--- src/rtl/tri_bus_pkg.sv ---
// ============================================================================
// tri_bus_pkg - shared types and helpers for the tri-state bus arbiter. Rev 1.0
// ============================================================================
`default_nettype none

package tri_bus_pkg;

   typedef enum logic [1:0] {
      ST_IDLE = 2'd0,
      ST_OWN  = 2'd1,
      ST_TURN = 2'd2
   } state_t;

   // Turnaround counter covers TA_CYCLES up to 15.
   localparam int TA_W = 4;

   // Ceiling log2, never below 1 so derived vectors always have a bit.
   function automatic int clog2(input int n);
      int r;
      r = 0;
      while ((1 << r) < n) r++;
      if (r == 0) r = 1;
      return r;
   endfunction

endpackage

`default_nettype wire

--- src/rtl/rr_pick.sv ---
// ============================================================================
// rr_pick - combinational round-robin selector starting at ptr. Rev 1.0
// ============================================================================
`default_nettype none

module rr_pick #(
   parameter int NREQ = 4,
   parameter int IDXW = 2
) (
   input  logic [NREQ-1:0] req,
   input  logic [IDXW-1:0] ptr,
   input  logic [NREQ-1:0] mask,
   output logic            valid,
   output logic [IDXW-1:0] idx
);

   logic [IDXW-1:0] cand;

   always_comb begin
      valid = 1'b0;
      idx   = '0;
      cand  = '0;
      for (int i = 0; i < NREQ; i++) begin
         cand = IDXW'((int'(ptr) + i) % NREQ);
         if (!valid && req[cand] && !mask[cand]) begin
            valid = 1'b1;
            idx   = cand;
         end
      end
   end

endmodule

`default_nettype wire

--- src/rtl/tri_bus_arbiter.sv ---
// ============================================================================
// tri_bus_arbiter - round-robin owner of a shared tri-state pad bus. Rev 1.0
// ============================================================================
`default_nettype none

module tri_bus_arbiter
   import tri_bus_pkg::*;
#(
   parameter int NREQ      = 4,
   parameter int TA_CYCLES = 1,
   parameter int MAX_HOLD  = 16,
   parameter int IDXW      = clog2(NREQ)
) (
   input  logic            clk,
   input  logic            rst,
   input  logic [NREQ-1:0] req,
   input  logic [NREQ-1:0] rel,
   output logic [NREQ-1:0] gnt,
   output logic            oe,
   output logic [IDXW-1:0] sel,
   output logic            busy
);

   localparam int HOLD_W = clog2(MAX_HOLD + 1);
   localparam logic [TA_W-1:0] TA_LOAD = (TA_CYCLES > 0) ? TA_W'(TA_CYCLES - 1) : '0;

   state_t            state;
   logic [IDXW-1:0]   ptr;
   logic [HOLD_W-1:0] hold;
   logic [TA_W-1:0]   ta;

   logic [IDXW-1:0]   next_ptr;
   logic [IDXW-1:0]   pick_ptr;
   logic [NREQ-1:0]   pick_mask;
   logic              pick_valid;
   logic [IDXW-1:0]   pick_idx;
   logic [NREQ-1:0]   pick_onehot;
   logic              hold_hit;
   logic              own_exit;

   assign next_ptr    = (sel == IDXW'(NREQ - 1)) ? '0 : sel + IDXW'(1);
   // While owning, the only arbitration that matters is the zero-turnaround
   // hand-off, which starts after the leaving owner and must skip it.
   assign pick_ptr    = (state == ST_OWN) ? next_ptr : ptr;
   assign pick_mask   = (TA_CYCLES == 0 && state == ST_OWN) ? gnt : '0;
   assign pick_onehot = NREQ'(1) << pick_idx;
   assign hold_hit    = (MAX_HOLD != 0) && (hold == HOLD_W'(MAX_HOLD));
   assign own_exit    = rel[sel] || !req[sel] || hold_hit;

   rr_pick #(
      .NREQ (NREQ),
      .IDXW (IDXW)
   ) u_pick (
      .req   (req),
      .ptr   (pick_ptr),
      .mask  (pick_mask),
      .valid (pick_valid),
      .idx   (pick_idx)
   );

   always_ff @(posedge clk) begin
      if (rst) begin
         state <= ST_IDLE;
         gnt   <= '0;
         oe    <= 1'b0;
         sel   <= '0;
         busy  <= 1'b0;
         ptr   <= '0;
         hold  <= '0;
         ta    <= '0;
      end else begin
         case (state)
            ST_IDLE: begin
               if (pick_valid) begin
                  state <= ST_OWN;
                  sel   <= pick_idx;
                  gnt   <= pick_onehot;
                  oe    <= 1'b1;
                  busy  <= 1'b1;
                  hold  <= HOLD_W'(1);
               end
            end
            ST_OWN: begin
               if (own_exit) begin
                  ptr <= next_ptr;
                  if (TA_CYCLES > 0) begin
                     state <= ST_TURN;
                     gnt   <= '0;
                     oe    <= 1'b0;
                     ta    <= TA_LOAD;
                  end else if (pick_valid) begin
                     sel  <= pick_idx;
                     gnt  <= pick_onehot;
                     hold <= HOLD_W'(1);
                  end else begin
                     state <= ST_IDLE;
                     gnt   <= '0;
                     oe    <= 1'b0;
                     busy  <= 1'b0;
                  end
               end else if (hold != '1) begin
                  hold <= hold + HOLD_W'(1);
               end
            end
            ST_TURN: begin
               if (ta != '0) begin
                  ta <= ta - TA_W'(1);
               end else if (pick_valid) begin
                  state <= ST_OWN;
                  sel   <= pick_idx;
                  gnt   <= pick_onehot;
                  oe    <= 1'b1;
                  hold  <= HOLD_W'(1);
               end else begin
                  state <= ST_IDLE;
                  busy  <= 1'b0;
               end
            end
            default: state <= ST_IDLE;
         endcase
      end
   end

   a_oe_matches_gnt: assert property (@(posedge clk) disable iff (rst) oe == |gnt);
   a_gnt_onehot0:    assert property (@(posedge clk) disable iff (rst) $onehot0(gnt));

endmodule

`default_nettype wire

--- config.mk ---
export PLATFORM = ihp-sg13g2
export DESIGN_NAME = tri_bus_arbiter
export DESIGN_NICKNAME = d
export VERILOG_FILES = /design/src/rtl/tri_bus_pkg.sv /design/src/rtl/rr_pick.sv /design/src/rtl/tri_bus_arbiter.sv
export SDC_FILE = /design/constraint.sdc
export NUM_CORES = 1
export LEC_CHECK = 0
export ABC_CLOCK_PERIOD_IN_PS = 3200
export BUFFER_PORTS_ARGS = -buffer_cell sg13g2_buf_1
export CAP_MARGIN = 30
export CORE_MARGIN = 20
export CORE_UTILIZATION = 25
export CTS_CLUSTER_DIAMETER = 120
export CTS_CLUSTER_SIZE = 7
export DETAILED_ROUTE_END_ITERATION = 7
export PLACE_DENSITY = 0.53
export SLEW_MARGIN = 40
export SYNTH_ARGS = -nofsm -noshare
export SYNTH_HDL_FRONTEND = slang
export SYNTH_HIERARCHICAL = 1
export SYNTH_SLANG_ARGS = --single-unit
--- constraint.sdc ---
create_clock -name clk -period 3.2 [get_ports clk]
set_clock_uncertainty 0.1 [all_clocks]
set_input_delay 0.16 -clock clk [delete_from_list [all_inputs] [get_ports clk]]
set_output_delay 0.16 -clock clk [all_outputs]
set_load 0.02 [all_outputs]
==> results.txt, run 1 <==
The detailed-route via count is 1294. Wires add up to 4.79 mm. The class of the most critical setup path is reg2reg.

The average wire per standard cell is 21.6 um. Across the run, the number of max-cap violations was 0. The worst hold margin is 97.2 ps. The largest total area in the synthesized netlist belongs to dfrbpq_1. Averaged over all synthesized cells, the footprint is 14.5 um^2. The cell sitting at the root of the clock tree is a buf_4. Counting instances in the post-synthesis netlist gives the leading cell types as dfrbpq_1 (21), a21oi_1 (20), nor2_1 (15). The floorplan has 25 rows. The chip height is 140 um.

The number of failing hold endpoints at the final stage came out at 0. The critical path arrival came out at 1530 ps. In this run the register-to-register setup slack is 1640 ps. The global placement routability congestion is 0.482.

For this run, design rule violations remaining after detail routing come to 0. The power density of the placed cells came out at 214 nW/um^2. For this design, the sink count on the clock tree is 21. Sorting the synthesized cells by area gives the leading types as dfrbpq_1 (41%), a21oi_1 (7.2%), o21ai_1 (4.7%). For this run, the register share of the synthesized area comes to 0.411. The max-fanout violation count was 0. Clock-pin slew was measured on the worst setup and hold paths at 50 ps. The most repeated cell in the gate-level netlist after synthesis is dfrbpq_1. The post-cts gate resize count came out at 0. The worst setup path is launched from a flop. Setup repair after global routing left no endpoint under its margin. The number of antenna violations at the first check in global routing is 0.

The startpoint identified for the worst register-to-register timing path is sel[0]. The Yosys warning count is 4. The worst ir drop on vdd came out at 3170 uV. Synthesis produced 173 cells. For this run, the top clock speed supported by timing is 639 MHz. The pre-antenna-repair detailed-routing pass consisted of 4 iterations.

The total of flip-flops plus latches after synthesis is 21. The count of non-filler cells in the finished layout is 222. The number of antenna-violating nets in the routed design came out at 0. The HPWL reported at the end of detailed placement is 3.83 mm. The maximum number of pins on one net before global-route repair is 9.

The number of global-route vias before repair came out at 1238. In this run the horizontal extent of the chip is 140 um. The global-route wire length before repair came out at 7.44 mm. The smallest clock period supported by the final layout is computed as 1560 ps. The port buffer count came out at 17. The post-route setup TNS came out at 0 ps. The number of buffers on the longest clock path is 2. The area added between synthesis and finish is 14.1%.

The number of antenna diodes in the final layout is 0. The aggregate global routing overflow came out at 0. The slew of the pin with the lowest slew margin is 301 ps. The most used flip-flop cell after synthesis is dfrbpq_1.

The reported leakage power is 414 nW. The final number of setup-violating endpoints came out at 0. The final net count is 231. The required time at the endpoint of the critical path came out at 3170 ps. The number of levels in the clock H-tree came out at 2. The period utilization is 0.489.

The count of pins over their slew limit came out at 0. In this run the cell area of the synthesized design comes to 2510 um^2. In this run the worst hold path is classified as in2reg. The count of hold buffers inserted by post-cts repair came out at 0. The share of the synthesized area in the top cell type is 0.411. The startpoint of the worst setup timing path is sel[0]. The overall fraction of global-route tracks in use is 0.0342. The initial utilization of the core area, before any placement, comes to 0.266. The insertion delay to the later sink of the worst-skew pair came out at 190 ps.

The core region area came out at 9430 um^2. The flow ran to the end, and the final reports show no timing, DRC or antenna violations. The fraction of final layout cells with drive strength greater than 1 is 0.0586. TritonCTS built the clock tree. The number of tapcells is 0.

Synthesis instantiated 31 different standard cells from the library. The number of buffers created by CTS came out at 5. The maximum fanout encountered on the critical timing path is 7.

STA classifies the critical path endpoint as a flop. The total instance count after detailed placement came out at 214. The worst slew slack as a fraction of its limit is 0.880.

18 I/O pins were placed. The first-iteration detailed-routing DRC count came out at 66. The post-CTS setup buffer count came out at 0. The area of the die came out at 19600 um^2.

The hold path startpoint is rst. The via density per instance came out at 5.83.
[routing by layer]
layer	wire (um)	global-route usage	vias to the layer above	part of all wire
Metal1	-	-	693	-
Metal2	2530	0.0840	572	0.53
Metal3	2100	0.0560	29	0.44
Metal4	159	0	0	0.033
Metal5	0	0	-	0
[area by class of cell]
| class | count | area [um^2] |
|---|---|---|
| Clock buffer | 5 | 72.6 |
| Clock inverter | 3 | 16.3 |
| Fill cell | 658 | 6580 |
| Inverter | 11 | 59.9 |
| Multi-Input combinational cell | 132 | 1320 |
| Sequential cell | 21 | 1030 |
| Tie cell | 28 | 203 |
| Timing Repair Buffer | 22 | 160 |
[worst paths after layout]
| kind | to | depth (start not counted) |
|---|---|---|
| max | gnt[1] | 5 |
| min | hold[3] | 2 |
| max reg2reg | gnt[1] | 5 |
| min reg2reg | gnt[2] | 2 |
[sequential cells by signal, indices dropped and copies added (netlist names)]
register	count
ta	4
busy	1
ptr	2
oe	1
hold	5
state	2
sel	2
gnt	4
[worst max-delay path: stages (launching register included)]
cell and delay (ps):
dfrbpq_1 290, mux4_1 360, o21ai_1 300, buf_1 200, nand3_1 120, a21oi_1 70
[layout by cell type (no fill, tap or decap), drive strengths merged]
| cell | count |
|---|---|
| a21o | 1 |
| a21oi | 23 |
| a221oi | 2 |
| a22oi | 4 |
| and2 | 3 |
| buf | 27 |
| dfrbpq | 21 |
| inv | 14 |
| mux2 | 1 |
| mux4 | 2 |
| nand2 | 11 |
| nand2b | 10 |
| nand3 | 9 |
| nand3b | 1 |
| nand4 | 5 |
| nor2 | 15 |
| nor2b | 12 |
| nor3 | 11 |
| nor4 | 4 |
| o21ai | 13 |
| or2 | 3 |
| or4 | 1 |
| tiehi | 21 |
| tielo | 7 |
| xnor2 | 1 |
[power by group]
| group | switching [mW] | internal [mW] |
|---|---|---|
| Sequential | 0.00981 | 0.374 |
| Combinational | 0.0650 | 0.0384 |
| Clock | 0.0644 | 0.0605 |
[stage by stage]
step / util / power [mW] / setup slack [ps] / instance area [um^2]
2_1_floorplan: - / 0.468 / 1850 / 2690
3_3_place_gp: 0.294 / 0.494 / 1640 / 2770
3_5_place_dp: 0.294 / 0.493 / 1640 / 2770
4_1_cts: 0.303 / 0.620 / 1610 / 2860
5_1_grt: 0.303 / 0.641 / 1530 / 2860
6_report: 0.303 / 0.613 / 1640 / 2860
[cell families after synthesis]
logic type      Yosys count  synth area share
buf+inv                  18            0.0572
flops                    21             0.411
other cells               2           0.00579
mux                       3            0.0377
compound gates           43             0.171
xor+xnor                  1           0.00579
simple gates             85             0.312
No activity file was read; power rests on OpenSTA's default activity.
==> run 2, diff against run 1 <==
- ABC_AREA: not set -> 1
- ABC_CLOCK_PERIOD_IN_PS: 3200 -> 1300
- PLACE_DENSITY: 0.53 -> 0.54
- clock period: 3.2 -> 1.3 ns (I/O delays scaled with it)
==> results.txt, run 2 <==
During I/O placement, the number of pins put on the boundary was 18. STA classifies the critical path startpoint as a flop. The critical path ends at gnt[3]. For this run, design rule violations remaining after detail routing come to 0. The overall fraction of global-route tracks in use came out at 0.0354. The netlist area before placement is 2600 um^2. The total cell area at the placement stage is 3260 um^2. After clock tree synthesis, the clock-pin slew on the worst setup and hold paths is 50 ps. The area of the die is 20200 um^2. The area added between synthesis and finish is 37.5%.

The number of core rows came out at 26. The maximum number of pins on one net before global-route repair came out at 9. The area of the multi-input gates came out at 1450 um^2. The max capacitance violation total is 0.

The slowest stage of the critical path belongs to the cell xor2_1. By count the netlist is led by nand2_1 (49), nor2_1 (30), inv_1 (26). The upper clock frequency limit came out at 559 MHz. The register with the most flip-flops in the final layout is hold.

In the finished design, the share of the clock period the worst path needs comes to 1.37. The library cell used most frequently in the layout, excluding fill and tap cells, is buf_1. In this run the static leakage power is 409 nW.

The layout filler cell count is 692. The port buffer count is 17. By instance count, the leading cell after synthesis is nand2_1.

The TritonCTS clock tree is done. The slew of the pin with the lowest slew margin came out at 230 ps. The flop-to-flop setup slack came out at -490 ps. The global placement routability congestion is 0.453. In the post-synthesis netlist, the biggest area contributors are dfrbpq_1 (40%), nand2_1 (14%), nor2_1 (8.4%).

The insertion delay to the later sink of the worst-skew pair is 200 ps. The depth of the worst hold-timing path is 2. The most critical setup path has its startpoint at state[0]. The HPWL reported at the end of detailed placement came out at 3.90 mm.

The power density of the placed cells is 1030 nW/um^2. Yosys printed 4 warnings. The share of the Yosys chip area taken by registers is 0.395. Walking the worst path, the cells encountered are inv_2, nor2_2, buf_2, nand2_2, o21ai_1, xor2_1, inv_2, nand2_2, nand3_1, buf_1, buf_2, nor2_2, nor2_2, nor2_2, inv_2, nor3_2, nor2_1, nor3_1. In this run the tightest slew margin relative to its limit is 0.908. The number of search-and-repair iterations in the first detailed-routing pass is 4. The worst ir drop on vdd is 11900 uV. The library cells used most frequently in the layout, excluding fill and tap cells, are buf_1 (73), nand2_1 (38), inv_1 (23), nor2_1 (23), tiehi (21).

Subtracting the final worst setup slack from the clock period gives 1790 ps. The maximum fanout encountered on the critical timing path came out at 4. The worst reg2reg path depth came out at 18. The worst register-to-register path begins at state[0]. The total instance count after detailed placement is 305. The endpoint identified for the worst register-to-register timing path is gnt[3]. The initial core utilization is 0.260. The total area inside the core boundary comes to 10000 um^2.

The critical path arrival came out at 1750 ps. The detailed-route via count is 1577. The average wire per standard cell came out at 16.0 um. The final worst-path setup slack is -487 ps. The biggest area contributor in the post-synthesis netlist is dfrbpq_1.

The die span in x came out at 142 um. The area occupied by registers came out at 1030 um^2. The H-tree generated during clock tree synthesis spans 2 levels. The longest individual stage delay on the worst path is 210 ps.

The number of different library cells used by synthesis comes to 25. Of the cells placed in the final design, the portion with a size suffix greater than 1 is 0.163. The cell area after layout came out at 3580 um^2.

The tree is rooted in a buf_4. The flow ran to the end, but the final reports show violations. The repair_antennas step left the layout with diodes totalling 0. The class of the most critical setup path is reg2reg. The final net count is 334. The post-synthesis instance total is 216. The aggregate global routing overflow is 0. Once detail routing completed, the nets flagged for antenna violations numbered 0. The first global-routing pass estimated 8.00 mm of wire. The via density per instance is 4.85. In the final layout, the registers with the most flip-flops are hold (5), gnt (4), ta (4). The number of failing hold endpoints at the final stage came out at 0. Measured along the y axis, the die boundary spans 142 um. The max-fanout violation count was 0.

The number of global-route vias before repair came out at 1468. The first-iteration detailed-routing DRC count came out at 57. The count of pins over their slew limit came out at 0. The number of buffers on the longest clock path came out at 2. The type of element capturing the critical path is a flop. Setup repair after global routing could not meet its margin everywhere. The final number of setup-violating endpoints is 14. The number of flip-flops in the largest register came out at 5. In this design, the critical path's most frequently occurring cell is nor2_2. The count of non-filler cells in the finished layout is 325. The routed design has 5.20 mm of wire. In this run the mean area of a mapped cell was 12.1 um^2. The number of tapcells is 0. The share of synthesized area in the top cell type comes to 0.395. In the synthesized netlist the dominant register cell turns out to be dfrbpq_1.

The count of clock tree sinks came out at 21. The post-route setup TNS came out at -5850 ps. The required time at the endpoint of the critical path is 1260 ps. The number of antenna violations at the first check in global routing is 0. The checks that failed: negative setup slack. The number of buffers created by CTS is 5. The worst hold path belongs to the class reg2reg.

The total of flip-flops plus latches after synthesis came out at 21.
run 2: changes by cell type after synthesis, sizes merged, moves of 3 or more:
cell | before | now
nand2 | 11 | 51
nand3 | 9 | 19
nor2 | 15 | 32
nor2b | 12 | 7
a22oi | 4 | 1
or2 | 3 | 0
a21oi | 23 | 12
nand2b | 10 | 2
nor4 | 4 | 0
inv | 11 | 29
run 2: layout make-up:
type / instances / area share
Timing Repair Buffer: 83 / 0.183
Clock buffer: 5 / 0.0203
Tie cell: 25 / 0.0507
Clock inverter: 3 / 0.00456
Inverter: 29 / 0.0487
Sequential cell: 21 / 0.288
Multi-Input combinational cell: 159 / 0.404
run 2: repair_timing:
action	CTS	global route
hold endpoints to repair	3	0
endpoints found under the setup margin	14	20
hold buffers	1	0
pin swaps	12	13
gates resized for setup	5	27
setup buffers	6	7
run 2: critical path, delay by kind of cell, from the launching register on:
kind	cells	cell delay, ps
AND/OR/NAND/NOR	10	650
buffers and inverters	6	410
flip-flops	1	200
XOR/XNOR	1	210
AO/OA/AOI/OAI	1	80
run 2: power breakdown:
| group | internal (mW) | switching, mW | total (mW) |
|---|---|---|---|
| Combinational | 0.952 | 1.21 | 2.16 |
| Clock | 0.149 | 0.162 | 0.311 |
| Sequential | 1.15 | 0.0629 | 1.21 |
| Total | 2.25 | 1.43 | 3.68 |
run 2: kinds of logic (layout without fill, tap and decap cells):
logic type      Yosys count  count (layout)  synth area share
compound gates           24              24            0.0843
simple gates            132             132             0.415
other cells               2              25           0.00557
buf+inv                  34             120            0.0836
xor+xnor                  3               3            0.0167
flops                    21              21             0.395
run 2: worst min path at each step:
stage	slack [ps]	start	endpoint
floorplan	80	rst	hold[4]
global placement	160	rst	gnt[0]
detailed placement	160	rst	gnt[0]
CTS	210	ta[3]	ta[3]
global route	220	ta[3]	ta[3]
finish	210	ta[3]	ta[3]
run 2: metrics by stage:
step	total power, mW	utilization	setup WS [ps]	hold WS (ps)
floorplan	2.39	-	-554	82.0
global placement	2.96	0.326	-514	162
detailed placement	2.96	0.326	-517	158
global route	3.97	0.358	-629	222
CTS	3.36	0.343	-449	207
finish	3.68	0.358	-487	205
run 2: per-layer routing:
metal	global-route usage	wire length, um
Metal2	0.0949	3060
Metal4	0	153
Metal3	0.0521	1990
Metal5	0	0
==> run 3, diff against run 2 <==
- BUFFER_PORTS_ARGS: -buffer_cell sg13g2_buf_1 -> not set
- CELL_PAD_IN_SITES_DETAIL_PLACEMENT: not set -> 1
- CELL_PAD_IN_SITES_GLOBAL_PLACEMENT: not set -> 1
- DONT_BUFFER_PORTS: not set -> 1
- PLACE_DENSITY: 0.54 -> 0.61
==> results.txt, run 3 (synthesis results as in run 2) <==
The run finished, with violations left. The checks that failed: negative hold slack, negative setup slack. Static timing analysis puts the maximum clock frequency at 539 MHz. The minimum period implied by the final worst setup slack came out at 1850 ps. The max-fanout violation count was 0. The period utilization came out at 1.43. After detailed routing, the total wire length is 5.92 mm.

The most frequent cell on the critical path is inv_2. The worst hold margin came out at -177 ps. The detailed-route via count is 1549.

The global placement routability congestion is 0.453. The clock edge transition at the registers on the reported setup and hold paths came out at 50 ps. The fraction of final layout cells with drive strength greater than 1 is 0.240. The number of buffers created by CTS came out at 5. The HPWL reported at the end of detailed placement is 4.64 mm. The library cell used most frequently in the layout, excluding fill and tap cells, is buf_1. Once detail routing completed, the nets flagged for antenna violations numbered 0. The worst hold-check path type is in2reg. The worst hold path begins at rst. Once placement finished, the instance area stood at 3120 um^2. The signal on the critical path passes through inv_2, nor2_2, buf_2, nand2_2, o21ai_1, xor2_1, inv_2, nand2_2, nand3_1, nand2b_2, inv_2, nor2_2, inv_2, o21ai_1, nand3_1, buf_1, nand2_2, a21oi_2. The port buffer count is 0. The largest single stage delay on the critical path is 210 ps. The TritonCTS clock tree is done. The final net count came out at 317. The area occupied by registers came out at 1030 um^2. The insertion delay to the later sink of the worst-skew pair came out at 190 ps. The final worst-path setup slack is -554 ps. The overall fraction of global-route tracks in use came out at 0.0416. The number of search-and-repair iterations in the first detailed-routing pass came out at 4. The destination of the worst hold path is state[0].

The part of the power in combinational logic is 0.588. The net switching power came out at 1.51 mW. The first-iteration detailed-routing DRC count is 55. The chip height came out at 142 um. The count of inserted antenna diode cells came out at 0. Dividing the detail-routed wire length by the instance count gives 19.2 um.

For this design the ratio of total power to cell area is 1080 nW/um^2. The maximum fanout encountered on the critical timing path came out at 4. In the layout the commonest cells are buf_1 (45), nand2_1 (33), inv_1 (23). The global-route wire length before repair is 9.65 mm. The worst slew slack as a fraction of its limit is 0.919.

The worst register-to-register path has a setup slack of -550 ps. The internal power component is 2.30 mW. The count of pins over their slew limit is 0. The max capacitance violation total came out at 0. The number of failing hold endpoints at the final stage came to 10. The critical path's top delay family is simple AND/OR/NAND/NOR gates. The required time at the endpoint of the critical path came out at 1270 ps. The number of core rows came out at 26. The count of hold buffers inserted by post-cts repair is 1. The number of design rule violations left after detail routing is 0. The count of buffer and inverter cells on the critical path is 6. The tree is rooted in a buf_4. The type of origin of the critical path is a flop.

The core region area is 10000 um^2. STA puts the critical path data arrival time at 1820 ps. The register with the most flip-flops is hold. The area of the multi-input gates came out at 1480 um^2. The area growth from synthesis to layout is 35.5%. The final number of setup-violating endpoints came out at 14. The maximum number of pins on one net before global-route repair is 12. The initial utilization of the core area, before any placement, comes to 0.260. The design draws 3.81 mW. The number of top-level pins is 18. Across the placement rows, the number of tap cells is 0.

The total instance count after detailed placement is 285. Setup repair after global routing could not meet its margin everywhere. The worst setup path is captured at a flop. With fillers left out, the area of the finished cells amounts to 3530 um^2. The tree built by TritonCTS fans out to 21 sinks. Of the total power, the share spent switching nets is 0.397. The critical path starts at state[0]. Fill cells in the final layout number 787. Of the total power, registers draw 0.332. The die covers 20200 um^2. The clock network fraction of design power came out at 0.080. In the final layout, the registers with the most flip-flops are hold (5), gnt (4), ta (4). The number of buffers on the longest clock path came out at 2.

The die span in x is 142 um. The finished layout holds 308 standard cells, fillers aside. The depth of the worst hold-timing path came out at 1. The slowest stage of the critical path is the xor2_1 cell. The worst ir drop on vdd is 10100 uV.

The number of global-route vias before repair came out at 1653. The number of antenna violations at the first check in global routing came to 0. By startpoint and endpoint, the worst setup path is classified as reg2reg. The via density per instance came out at 5.03.

The reported leakage power is 386 nW. The worst reg2reg path depth came out at 18. In this run the critical register-to-register path is launched from state[0]. The number of flip-flops in the largest register is 5. The capturing point of the worst reg2reg path is hold[3]. The post-route setup TNS is -7020 ps. Summed over all layers, the global routing overflow is 0. The slew of the pin with the lowest slew margin came out at 204 ps.

The number of levels in the clock H-tree came out at 2.
-- run 3: cell types whose count changed in the layout (fill, tap and decap cells not counted), moves of 5 or more --
cell     before  now
buf_1        73   45
buf_2         7   16
nand2_1      38   33
nand2_2      13   18
-- run 3: worst reg2reg max path, stage delays in order (launching register included) --
cell and delay [ps]:
dfrbpq_2 190, inv_2 30, nor2_2 80, buf_2 100, nand2_2 50, o21ai_1 80
xor2_1 210, inv_2 60, nand2_2 40, nand3_1 130, nand2b_2 160, inv_2 40
nor2_2 40, inv_2 40, o21ai_1 90, nand3_1 100, buf_1 90, nand2_2 50
a21oi_2 60
-- run 3: per-stage QoR --
stage           util  worst slack [ps]
6_report       0.353              -554
5_1_grt        0.353              -732
4_1_cts        0.334              -499
3_5_place_dp   0.312              -554
3_3_place_gp   0.312              -520
2_1_floorplan      -              -554
-- run 3: how the worst max path moves through the flow --
stage	cells past startpoint	to
after floorplan	16	hold[0]
after global placement	17	gnt[3]
after detailed placement	17	gnt[1]
after CTS	18	hold[3]
after global routing	18	hold[3]
final	18	hold[3]
-- run 3: power groups by stage --
| stage | Combinational, mW | Sequential [mW] | Clock, mW |
|---|---|---|---|
| floorplan | 1.12 | 1.27 | 0 |
| global placement | 1.73 | 1.27 | 0 |
| detailed placement | 1.78 | 1.28 | 0 |
| CTS | 1.98 | 1.26 | 0.316 |
| global route | 2.51 | 1.28 | 0.342 |
| finish | 2.24 | 1.27 | 0.305 |
-- run 3: final cells by class --
cell class | instances | area share
multi-input combinational | 159 | 0.419
sequential | 21 | 0.293
timing repair buffer | 66 | 0.162
tie | 25 | 0.0514
inverter | 29 | 0.0494
clock buffer | 5 | 0.0206
clock inverter | 3 | 0.00463
-- run 3: per-layer routing --
| layer | GRT usage | wire length [um] |
|---|---|---|
| Metal2 | 0.115 | 3700 |
| Metal3 | 0.0583 | 2170 |
| Metal4 | 0 | 56 |
| Metal5 | 0 | 0 |
-- run 3: repair_timing --
item / CTS / global route
pin swaps: 17 / 13
setup endpoints to repair: 20 / 21
setup buffers: 8 / 8
gates resized for setup: 19 / 36
hold endpoints to repair: 13 / 10
